`src/rtl/flag_unit.sv`:
```
// flag_unit: architectural status register (SREG) fed by ALU flags, explicit
// per-flag set/clear, a shadow stack for interrupt save/restore, and a
// combinational branch-condition evaluator on the registered SREG.
module flag_unit #(
  parameter int STACK_DEPTH = 4,
  parameter int DEPTH_W     = 5
) (
  input  logic               clk,
  input  logic               reset,
  input  logic               alu_valid,
  input  logic [4:0]         alu_flags,
  input  logic [4:0]         flag_mask,
  input  logic               set_en,
  input  logic               clr_en,
  input  logic [2:0]         flag_sel,
  input  logic               push,
  input  logic               pop,
  input  logic               err_clr,
  input  logic [3:0]         cond,
  output logic [4:0]         sreg,
  output logic               branch_taken,
  output logic [DEPTH_W-1:0] stack_depth,
  output logic               stack_err
);

  localparam int IDX_W = (STACK_DEPTH > 1) ? $clog2(STACK_DEPTH) : 1;
  localparam logic [DEPTH_W-1:0] FULL_LVL = DEPTH_W'(STACK_DEPTH);

  // flag bit positions within sreg
  localparam int C_B = 0;
  localparam int Z_B = 1;
  localparam int N_B = 2;
  localparam int V_B = 3;
  localparam int S_B = 4;

  logic [4:0]         sreg_q, sreg_d;
  logic [DEPTH_W-1:0] depth_q, depth_d;
  logic               err_q;
  logic [4:0]         stack_mem [STACK_DEPTH];

  logic               is_full, is_empty;
  logic               do_push, do_pop, err_evt;
  logic [DEPTH_W-1:0] top_ptr;
  logic [IDX_W-1:0]   wr_idx, rd_idx;

  assign is_full  = (depth_q == FULL_LVL);
  assign is_empty = (depth_q == '0);
  // a simultaneous push and pop is treated as a conflict: neither is performed
  assign do_push  = push & ~pop & ~is_full;
  assign do_pop   = pop & ~push & ~is_empty;
  assign err_evt  = (push & pop) | (push & ~pop & is_full) | (pop & ~push & is_empty);
  assign top_ptr  = depth_q - DEPTH_W'(1);
  assign wr_idx   = depth_q[IDX_W-1:0];
  assign rd_idx   = top_ptr[IDX_W-1:0];

  // SREG next-state: pop restore > set/clear > masked ALU update
  always_comb begin
    sreg_d = sreg_q;
    if (do_pop) begin
      sreg_d = stack_mem[rd_idx];
    end else if (set_en || clr_en) begin
      // out-of-range selector is a no-op but still blocks the ALU update
      if (flag_sel <= 3'd4) sreg_d[flag_sel] = set_en;
    end else if (alu_valid) begin
      sreg_d = (sreg_q & ~flag_mask) | (alu_flags & flag_mask);
    end
  end

  // stack occupancy next-state
  always_comb begin
    depth_d = depth_q;
    if (do_push)     depth_d = depth_q + DEPTH_W'(1);
    else if (do_pop) depth_d = top_ptr;
  end

  // state registers with synchronous reset; new errors override err_clr
  always_ff @(posedge clk) begin
    if (reset) begin
      sreg_q  <= '0;
      depth_q <= '0;
      err_q   <= 1'b0;
    end else begin
      sreg_q  <= sreg_d;
      depth_q <= depth_d;
      if (err_evt)      err_q <= 1'b1;
      else if (err_clr) err_q <= 1'b0;
    end
  end

  // shadow stack storage; the pushed value is the pre-edge sreg
  always_ff @(posedge clk) begin
    if (!reset && do_push) stack_mem[wr_idx] <= sreg_q;
  end

  // branch condition evaluation; S is used as stored, never derived from N^V
  always_comb begin
    branch_taken = 1'b0;
    case (cond)
      4'd0:  branch_taken = 1'b1;
      4'd1:  branch_taken = 1'b0;
      4'd2:  branch_taken = sreg_q[Z_B];
      4'd3:  branch_taken = ~sreg_q[Z_B];
      4'd4:  branch_taken = sreg_q[C_B];
      4'd5:  branch_taken = ~sreg_q[C_B];
      4'd6:  branch_taken = sreg_q[N_B];
      4'd7:  branch_taken = ~sreg_q[N_B];
      4'd8:  branch_taken = sreg_q[V_B];
      4'd9:  branch_taken = ~sreg_q[V_B];
      4'd10: branch_taken = sreg_q[S_B];
      4'd11: branch_taken = ~sreg_q[S_B];
      4'd12: branch_taken = ~sreg_q[Z_B] & ~sreg_q[S_B];
      4'd13: branch_taken = sreg_q[Z_B] | sreg_q[S_B];
      4'd14: branch_taken = ~sreg_q[C_B] & ~sreg_q[Z_B];
      4'd15: branch_taken = sreg_q[C_B] | sreg_q[Z_B];
      default: branch_taken = 1'b0;
    endcase
  end

  assign sreg        = sreg_q;
  assign stack_depth = depth_q;
  assign stack_err   = err_q;

endmodule

```
`config.mk`:
```
export PLATFORM = asap7
export DESIGN_NAME = flag_unit
export DESIGN_NICKNAME = d
export VERILOG_FILES = /design/src/rtl/flag_unit.sv
export SDC_FILE = /design/constraint.sdc
export NUM_CORES = 1
export LEC_CHECK = 0
export ABC_AREA = 0
export BUFFER_PORTS_ARGS = -buffer_cell BUFx2_ASAP7_75t_R
export CORE_MARGIN = 1
export CORE_UTILIZATION = 57
export CORNER = BC
export DETAILED_ROUTE_END_ITERATION = 8
export PLACE_DENSITY = 0.81
export SYNTH_ARGS = -nofsm -noshare
export SYNTH_HDL_FRONTEND = slang
export SYNTH_SLANG_ARGS = --single-unit
```
`constraint.sdc`:
```
# times in ps, capacitances in fF
create_clock -name clk -period 230 [get_ports clk]
set_input_delay 34.5 -clock clk [delete_from_list [all_inputs] [get_ports clk]]
set_output_delay 34.5 -clock clk [all_outputs]
set_load 1 [all_outputs]
```
After elaboration in Yosys (flattened, before gate mapping)
Memory sizes are Yosys's and may differ from the RTL's.
Index checks and enable logic that the tools add are counted.
{"block": "classes", "addsub": 2, "magnitude_cmp": 3, "n_reduce_logical": 10, "bitwise_logic": 26, "n_shift": 0, "n_mux": 14, "n_div": 0, "n_eq_ne": 17, "n_mul": 0}
{"operator": "4-bit == test, second input constant", "n": 8}
{"operator": "5-bit two-way mux", "n": 6}
{"operator": "4-bit by 3-bit == test with 1-bit output, second input constant", "n": 4}
{"operator": "1-bit case mux with 16 select lines", "n": 1}
{"operator": "5-bit AND", "n": 2}
{"operator": "1-bit AND", "n": 9}
{"operator": "1-bit inverter", "n": 9}
{"operator": "4-bit by 2-bit == test with 1-bit output, second input constant", "n": 2}
{"operator": "5-bit by 1-bit adder with 5-bit output, second input constant", "n": 1}
{"operator": "5-bit bitwise mux", "n": 1}
{"operator": "5-bit by 3-bit == test with 1-bit output, second input constant", "n": 1}
{"operator": "5-bit logical NOT", "n": 1}
{"operator": "1-bit two-way mux", "n": 5}
{"operator": "5-bit inverter", "n": 1}
{"operator": "5-bit OR", "n": 1}
{"operator": "5-bit by 1-bit subtractor with 5-bit output, second input constant", "n": 1}
{"operator": "4-bit by 1-bit == test with 1-bit output, second input constant", "n": 1}
{"operator": "4-bit logical NOT", "n": 1}
{"operator": "3-bit by 4-bit < comparator with 1-bit output, second input constant", "n": 1}
{"operator": "1-bit OR", "n": 4}
{"operator": "2-bit nonzero test", "n": 2}
{"operator": "1-bit demux with 3-bit select", "n": 1}
{"operator": "3-bit by 1-bit >= comparator with 1-bit output, second input constant", "n": 1}
{"operator": "3-bit less-or-equal comparator, second input constant", "n": 1}
{"operator": "other kinds (6)", "n": 7}
{"block": "word_totals", "latch_bits": 0, "romBits": 0, "output_inout_bits": 12, "memories": 1, "in_bits": 25, "ram_bits": 20, "regBits": 11, "elab_cells": 76}
{"name": "stack_mem", "depth": 4, "width": 5, "read_ports": 1, "rd_ports_with_merged_regs": 0, "write_ports": 1, "line_no": "39", "rtl": "logic [4:0] stack_mem [STACK_DEPTH];"}

Logic depth before layout (Yosys ltp)
Gate-level depths: netlist (run 1).
{"block": "logic_depth", "word_depth": 8, "ltp_mapped": 7, "ltp_nobuf": 5}

Least setup slack after synthesis (run 1)
OpenSTA, ideal clock, no wires.
{"block": "synth_path", "kind": "flip-flop to flip-flop", "start": "reg depth_q[0], in the netlist stack_depth[0]", "end": "reg sreg_q[3], in the netlist sreg[3]", "setup_ps": 15.1, "path_buffers": 1, "t_required_ps": 214.9, "path_stages_with_launch": 7, "slack_ps": 39.0, "synth_period_minus_slack_ps": 191.0, "arrival_time_ps": 175.9, "path_cell_list": "DFFHQNx1 BUFx6f AND5x2 NOR3x2 AOI21x1 AND3x1 OA21x2"}
{"block": "synth_via", "elab_chain_len": 5, "word_cells_on_any_way": 9, "cone_classes": "add/sub: 1; eq/ne: 1; mux: 1; bitwise: 2; reduce/logical: 3; memory: 1"}
{"element": "from (decl)", "line_no": "37", "rtl": "logic [DEPTH_W-1:0] depth_q, depth_d;"}
{"element": "from (signal assigned)", "line_no": "84", "rtl": "depth_q <= depth_d;"}
{"element": "parallel branches: the longest is 5 deep, another holds 5-bit by 1-bit subtractor with 5-bit output"}
{"element": "to (signal assigned)", "line_no": "83", "rtl": "sreg_q <= sreg_d;"}
{"element": "to (decl)", "line_no": "36", "rtl": "logic [4:0] sreg_q, sreg_d;"}
Several ways; the timed one is not identified.
A chain may end at the register's enable or synchronous reset.

Worst setup path in the final report (run 1)
{"block": "layout_path", "start": "reg sreg_q[4], in the netlist sreg[4]", "end": "out branch_taken"}
{"block": "layout_via", "elab_chain_len": 3, "word_cells_on_any_way": 4, "cone_classes": "mux: 1; bitwise: 3"}
{"element": "1-bit inverter", "line_no": "110, 111"}
{"element": "1-bit AND", "line_no": "111", "rtl": "4'd12: branch_taken = ~sreg_q[Z_B] & ~sreg_q[S_B];"}
{"element": "1-bit case mux with 16 select lines (*)", "line_no": "98", "rtl": "case (cond)"}
{"element": "to (decl)", "line_no": "21", "rtl": "output logic branch_taken,"}
Every way passes the cells marked *; elsewhere a longest branch is shown, timed or not.

==> results of run 1 <==
[metrics by stage]
stage / util / setup WS (ps) / std cells
5_1_grt: 0.679 / 1.55 / 334
6_report: 0.679 / 7.74 / 334
3_3_place_gp: 0.659 / 31.7 / 326
2_1_floorplan: - / 39.0 / 245
3_5_place_dp: 0.659 / 27.5 / 326
4_1_cts: 0.679 / 6.86 / 334
[critical path, cell delays in order (launching register included)]
cell and delay (ps):
DFFHQNx1 42, BUFx3 23, AO21x1 18, AND2x2 14, XNOR2x2 20, AO211x2 20, BUFx2 13
[report_power, final]
part	total (mW)	switching, mW	internal [mW]
Sequential	0.365	0.0415	0.323
Combinational	0.294	0.134	0.159
Clock	0.182	0.0747	0.108
[sequential cells by signal, indices dropped and copies added (netlist names)]
register,flops
stack_depth,5
sreg,5
stack_err,1
stack_mem,20
[layer usage]
layer	up-vias	wire length, µm	GRT usage
M7	-	0	0
M6	0	0	0
M5	0	13	0.0200
M4	19	55	0.0254
M3	137	266	0.164
M2	1165	217	0.185
M1	915	-	-
[cells by family after synthesis]
| family | share of synthesized area |
|---|---|
| and+or+nand+nor | 0.263 |
| buffers and inverters | 0.0911 |
| xor gates and xnor gates | 0.0383 |
| DFF | 0.309 |
| AOI/OAI and AO/OA | 0.299 |
[Yosys cell counts]
| master | instances | share of area |
|---|---|---|
| AND2x2 | 21 | 0.063 |
| NAND2x1 | 24 | 0.072 |
| AND3x1 | 4 | 0.012 |
| INVx2 | 1 | 0.0020 |
| AO21x1 | 17 | 0.051 |
| BUFx6f | 1 | 0.0050 |
| AO33x2 | 1 | 0.0050 |
| AND5x2 | 1 | 0.010 |
| XNOR2x2 | 7 | 0.038 |
| INVx1 | 31 | 0.046 |
| OR5x1 | 1 | 0.0040 |
| AO211x2 | 1 | 0.0080 |
| OA21x2 | 17 | 0.059 |
| DFFHQNx1 | 31 | 0.31 |
| BUFx2 | 14 | 0.035 |
| AO22x1 | 2 | 0.0090 |
| AO32x1 | 9 | 0.036 |
| AOI21x1 | 17 | 0.068 |
| AOI221x1 | 2 | 0.014 |
| AND4x1 | 5 | 0.017 |
| BUFx3 | 1 | 0.0030 |
| NOR2x1 | 13 | 0.039 |
| OR4x1 | 7 | 0.024 |
| OA211x2 | 11 | 0.044 |
| NOR3x2 | 1 | 0.010 |
| OA222x2 | 1 | 0.0060 |
| OR2x2 | 1 | 0.0030 |
| OR3x1 | 3 | 0.0090 |
[layout make-up]
type                            instances  area, µm²
Clock buffer                            8       1.04
Fill cell                             266       16.0
Inverter                               32       1.41
Multi-Input combinational cell        166       17.6
Sequential cell                        31       9.04
Tap cell                               52       1.52
Timing Repair Buffer                   45       3.41
[final timing paths]
check | from | endpoint | cells after the start | slack (ps)
max | sreg[4] | branch_taken | 6 | 8
min | err_clr | stack_err | 3 | 15
min reg2reg | stack_mem[3][0] | stack_mem[3][0] | 1 | 37
max reg2reg | stack_depth[0] | sreg[3] | 5 | 29
==> summary.md, run 1 <==
| Metric | Value |
|---|---|
| Startpoint types | flip-flop |
| Status | finished, final reports clean |
| CP Max Fanout | 8 |
| Worst-Margin Slew | roughly 70 ps |
| Die area | approximately 84 µm² |
| # nets final | ~300 |
| Congestion Overflow GR | 0 |
| Sequential cell area fraction in the yosys report | 0.309 |
| Clk Latency, worst-skew pair | approximately 38 ps |
| Hold WS | about 15 ps |
| Final hold viol count | 0 |
| Total length of routed wires | roughly 550 µm |
| Clock tree buffer depth | 2 |
| Design area | 34.0 µm² |
| DR WL/cell | about 1.7 µm |
| H-tree depth | 2 |
| Die W | ~9 µm |
| RSZ-0062 raised after global routing | false |
| Residual DRC | 0 |
| Ys Warns | 1 |
| Pwr Total | roughly 840 µW |
| Area of the mapped netlist | ~29 µm² |
| Setup TNS | 0 ps |
| CTS tree | done |
| Critical Path End Type | primary output |
| # resized after CTS | 0 |
| Largest net degree at the start of global routing | 23 |
| Placer Congestion | around 0.56 |
| WP data arrival | approximately 190 ps |
| First-pass iteration count of the detailed router | 5 |
| Post-route ant nets | 0 |
| Placement Rows | 26 |
| Synth Instances | ~250 |
| IO Pins | 37 |
| Postcts setup bufs | 0 |
| Initial drt markers | 26 |
| Critical path type | reg2out |
| Peak VDD IR | approximately 5.1 mV |
| Hold buffers post-CTS | 0 |
| Synth Net Count | 270 |
| Vias in the first global route | roughly 2100 |
| Post-DR vias/cell | about 6.7 |
| Most frequent cells in the layout | BUFx2 (41), INVx1 (31), DFFHQNx1 (31) |
| Port Buffers | 36 |
| Tcrit/Tclk final | 0.966 |
| Layout cell share with drive strength beyond 1 | 0.411 |
| Max-Cap Viols | 0 |
| Leakage | about 22 nW |
| Seq cells post-synth | 31 |
| Antenna cells | 0 |
| PwrDens | between 20000 and 25000 nW/µm² |
| Final setup vio count | 0 |
| Initial Util | 0.585 |
| Vias | approximately 2200 |
| Max-slew violations | 0 |
| Core footprint | roughly 50 µm² |
| Min-Delay Path Class | in2reg |
| Synth unique cells | 28 |
| Minimum clock period | between 200 and 250 ps |
| Post-DP HPWL | between 400 and 500 µm |
| Area post-placement | about 33 µm² |
| Clock skew | approximately 3.3 ps |
| Synth-to-layout area growth | 16.1% |
| Die Ht | just over 9 µm |
| Max-slew headroom | 0.781 |
| Worst EP required | 196 ps |
| Most common cell after layout, fill and taps aside | BUFx2 |
| TritonCTS Buffers | 5 |
| CTS clk-pin slew, worst paths | between 20 and 25 ps |
| TritonCTS Sinks | 31 |
| Clock Root Buffer | BUFx2 |
| Fmax | between 4 and 5 GHz |
| Mean Syn Cell Area | about 0.12 µm² |
| All-Layer GR Usage | 0.0815 |
| First-pass GRT wire length | around 900 µm |
Note: power is estimated with default switching activity, not from simulation.
==> run 2: changes to the inputs <==
clock period = 243 ps   (was 230 ps; I/O delays follow)
==> summary.md, run 2 (synthesized netlist as in run 1, its figures left out) <==
| Metric | Value |
|---|---|
| Worst path cell trace | AO22x1 -> AO33x2 -> AO211x2 -> BUFx2 |
| Most common cell after layout, fill and taps aside | BUFx2 |
| First-pass iteration count of the detailed router | 4 |
| Design area | around 34 µm² |
| Routed wl M3 | between 200 and 300 µm |
| Max-slew violations | 0 |
| All-Layer GR Usage | 0.0854 |
| Clk Latency, worst-skew pair | approximately 37 ps |
| Most frequent cells in the layout | BUFx2 (41), INVx1 (31), DFFHQNx1 (31) |
| RSZ-0062 raised after global routing | false |
| Slowest-stage cell, CP | DFFHQNx1 |
| DR WL/cell | between 1.5 and 2 µm |
| Hold buffers post-CTS | 0 |
| Total length of routed wires | roughly 560 µm |
| Postcts setup bufs | 0 |
| Core footprint | 50.0 µm² |
| Setup TNS | 0 ps |
| Layout cell share with drive strength beyond 1 | 0.407 |
| Largest net degree at the start of global routing | 30 |
| Die W | around 9 µm |
| Critical Path End Type | primary output |
| Fill cell count | 283 |
| CP Max Fanout | 8 |
| CP max stage delay | 63 ps |
| Congestion Overflow GR | 0 |
| Port Buffers | 36 |
| First-pass GRT wire length | around 930 µm |
| Placer Congestion | between 0.5 and 0.6 |
| Area post-placement | about 33 µm² |
| M4 Routed Length | 56 µm |
| CTS clk-pin slew, worst paths | 22 ps |
| Initial drt markers | 81 |
| Largest register FFs | 20 |
| Tcrit/Tclk final | 0.932 |
| Final setup vio count | 0 |
| Min-Delay Path Class | in2reg |
| Clock Root Buffer | BUFx2 |
| TritonCTS Sinks | 31 |
| Clock tree buffer depth | 2 |
| TritonCTS Buffers | 5 |
| IO Pins | 37 |
| Synth-to-layout area growth | 14.8% |
| WP data arrival | approximately 190 ps |
| H-tree depth | 2 |
| Clock skew | 3.05 ps |
| Minimum clock period | 227 ps |
| PwrDens | between 20000 and 25000 nW/µm² |
| Critical path type | reg2out |
| Highest Signal Layer | M5 |
| Largest Register | stack_mem |
| Max-Cap Viols | 0 |
| Leakage | approximately 21 nW |
| Fmax | approximately 4.4 GHz |
| Final hold viol count | 0 |
| Post-DP HPWL | 433 µm |
| # nets final | 304 |
| Worst-Margin Slew | 67.8 ps |
| Vias in the first global route | 2055 |
| Die Ht | approximately 9.2 µm |
| # resized after CTS | 0 |
| Startpoint types | flip-flop |
| Die area | approximately 84 µm² |
| Antenna cells | 0 |
| Max-slew headroom | 0.788 |
| Vias | 2186 |
| Status | finished, final reports clean |
| CTS tree | done |
| Initial Util | 0.585 |
| DRT M2 WL | roughly 230 µm |
| Worst EP required | 207 ps |
| Placement Rows | 26 |
| Post-DR vias/cell | approximately 6.6 |
| Peak VDD IR | 4.81 mV |
| Residual DRC | 0 |
| Post-route ant nets | 0 |
==> run 2: cell count changes in the layout (fill, tap and decap cells not counted) <==
cell and change:
BUFx3 -3, BUFx12 +1, BUFx24 -1, BUFx4f -1, BUFx6f +1, INVx3 +1
==> run 2: power by group <==
| part | internal, mW | leakage [nW] | switching [mW] |
|---|---|---|---|
| registers | 0.306 | 4.76 | 0.0384 |
| logic | 0.151 | 16.1 | 0.128 |
| clock network | 0.0673 | 0.582 | 0.0693 |
==> run 2: worst paths after layout <==
check             startpoint  cells past startpoint         endpoint  slack, ps
max                  sreg[3]                      4     branch_taken         16
max reg2reg   stack_depth[3]                      5          sreg[3]         42
min                    reset                      2        stack_err         17
min reg2reg  stack_mem[3][0]                      1  stack_mem[3][0]         37
==> run 2: worst max-delay path: cells and delay by family (launching register included) <==
family | cells | cell delay, ps
AO/OA/AOI/OAI | 3 | 73
flip-flops | 1 | 63
buffers and inverters | 1 | 13
==> run 2: per-layer routing <==
| layer | up-vias | track usage |
|---|---|---|
| M7 | - | 0 |
| M6 | 0 | 0 |
| M5 | 0 | 0.0315 |
| M4 | 25 | 0.0249 |
| M3 | 138 | 0.157 |
| M2 | 1112 | 0.203 |
| M1 | 911 | - |
==> run 2: area by class of cell <==
type                    count  area (µm²)  area share
clock inverters             1      0.0729     0.00217
well taps                  52        1.52      0.0451
clock buffers               7       0.714      0.0212
repair buffers             43        3.30      0.0980
flip-flops and latches     31        9.04       0.269
inverters                  32        1.41      0.0420
multi-input cells         166        17.6       0.523
==> run 2: stage by stage <==
step	power [mW]	hold slack, ps	std cells	setup WS, ps	utilization
2_1_floorplan	0.590	35.5	245	52.0	-
3_3_place_gp	0.629	36.4	324	39.4	0.656
3_5_place_dp	0.632	36.6	324	36.1	0.656
4_1_cts	0.762	16.4	332	16.8	0.672
5_1_grt	0.785	15.0	332	10.4	0.672
6_report	0.761	16.7	332	16.5	0.672
==> run 3: changes to the inputs <==
clock period = 234 ps   (was 243 ps; I/O delays follow)
==> summary.md, run 3 (synthesized netlist as in run 1, its figures left out) <==
| Metric | Value |
|---|---|
| Setup TNS | 0 ps |
| Non-Filler Instances | around 330 |
| Placer Congestion | around 0.55 |
| Post-route ant nets | 0 |
| Initial drt markers | 36 |
| CP Max Fanout | 8 |
| Largest net degree at the start of global routing | 22 |
| Final hold viol count | 0 |
| First-pass GRT wire length | about 900 µm |
| Vias | ~2300 |
| CTS clk-pin slew, worst paths | between 20 and 25 ps |
| Slowest-stage cell, CP | DFFHQNx1 |
| Fill cell count | between 200 and 300 |
| DR WL/cell | approximately 1.6 µm |
| Leakage | between 20 and 25 nW |
| Total length of routed wires | 545 µm |
| Residual DRC | 0 |
| CTS tree | done |
| Placement Rows | 26 |
| Antenna cells | 0 |
| Clock tree buffer depth | 2 |
| Congestion Overflow GR | 0 |
| Die Ht | around 9.2 µm |
| Placed insts | 326 |
| Synth-to-layout area growth | 15.1% |
| Peak VDD IR | ~4.3 mV |
| Vias in the first global route | roughly 2000 |
| Worst-Margin Slew | just under 70 ps |
| Fmax | around 4.5 GHz |
| Layout cell share with drive strength beyond 1 | 0.411 |
| TritonCTS Buffers | 5 |
| Port Buffers | 36 |
| Postcts setup bufs | 0 |
| Final setup vio count | 0 |
| Status | finished, final reports clean |
| Initial Util | 0.585 |
| First-pass iteration count of the detailed router | 2 |
| Sequential cell area | approximately 9 µm² |
| Hold buffers post-CTS | 0 |
| Max-Cap Viols | 0 |
| Clk Latency, worst-skew pair | 37 ps |
| Minimum clock period | between 200 and 250 ps |
| Worst path cell trace | BUFx3 -> AO21x1 -> AND2x2 -> XNOR2x2 -> AO211x2 -> BUFx2 |
| Tcrit/Tclk final | 0.954 |
| Most frequent cells in the layout | BUFx2 (43), INVx1 (31), DFFHQNx1 (31) |
| Die W | 9.17 µm |
| Clock Root Buffer | BUFx2 |
| # nets final | roughly 310 |
| Most used routing layer | M2 |
| Most common cell after layout, fill and taps aside | BUFx2 |
| Largest Register | stack_mem |
| Hold Path Cell Cnt | 2 |
| RSZ-0062 raised after global routing | false |
| Global-route track usage on M2 | 0.187 |
| Critical Path End Type | primary output |
| H-tree depth | 2 |
| Worst EP required | between 150 and 200 ps |
| TritonCTS Sinks | 31 |
| Max-slew violations | 0 |
| Die area | approximately 84 µm² |
| Post-DP HPWL | between 400 and 500 µm |
| M3 Track Usage GR | 0.156 |
| IO Pins | 37 |
| Hold WS | 16.9 ps |
| All-Layer GR Usage | 0.0813 |
| Worst R2R Path Depth | 5 |
| M4 Use GR | 0.0273 |
| CP max stage delay | around 42 ps |
| Largest register FFs | 20 |
| Max-slew headroom | 0.786 |
| Startpoint types | flip-flop |
| Post-DR vias/cell | around 6.8 |
| Clock skew | between 2 and 3 ps |
| PwrDens | between 20000 and 25000 nW/µm² |
| # resized after CTS | 0 |
| Critical path type | reg2out |
| WP data arrival | roughly 190 ps |
| Min-Delay Path Class | in2reg |
| Multi-input logic area | about 18 µm² |
| Core footprint | between 50 and 60 µm² |
==> run 3: worst paths after layout <==
kind / startpoint / endpoint / slack, ps
setup / recovery: sreg[4] / branch_taken / 11
hold / removal: reset / stack_err / 17
setup reg to reg: stack_depth[0] / sreg[3] / 35
hold reg to reg: stack_mem[3][0] / stack_mem[3][0] / 37
==> run 3: worst max-delay path: cells and delay by family (launching register included) <==
kind | cells | cell delay, ps
XOR/XNOR | 1 | 20
AND/OR/NAND/NOR | 1 | 14
flip-flops | 1 | 42
buffers and inverters | 2 | 36
AO/OA/AOI/OAI | 2 | 38
==> run 3: cell type report <==
class,count,area share
timing repair buffer,45,0.101
multi-input combinational,166,0.522
tap,52,0.0450
clock buffer,8,0.0221
inverter,32,0.0420
sequential,31,0.268
==> run 3: power by group <==
| part | switching [mW] | internal [mW] | total [mW] | leakage (nW) |
|---|---|---|---|---|
| combinational | 0.131 | 0.157 | 0.287 | 16.2 |
| sequential | 0.0403 | 0.318 | 0.359 | 4.76 |
| clock | 0.0665 | 0.0682 | 0.135 | 0.533 |
| total | 0.238 | 0.543 | 0.781 | 21.5 |
==> run 3: metrics by stage <==
stage	utilization	cell area (µm²)	power (mW)	worst slack, ps
after floorplan	-	29.3	0.613	43.0
after global placement	0.659	33.0	0.651	35.2
after detailed placement	0.659	33.0	0.654	30.5
after CTS	0.674	33.7	0.782	10.9
after global routing	0.674	33.7	0.805	6.02
final	0.674	33.7	0.781	10.8
==> run 3: per-layer routing <==
| layer | wire, µm | up-vias |
|---|---|---|
| M1 | - | 915 |
| M2 | 223 | 1205 |
| M3 | 261 | 117 |
| M4 | 46 | 20 |
| M5 | 14 | 0 |
| M6 | 0 | 0 |
| M7 | 0 | - |
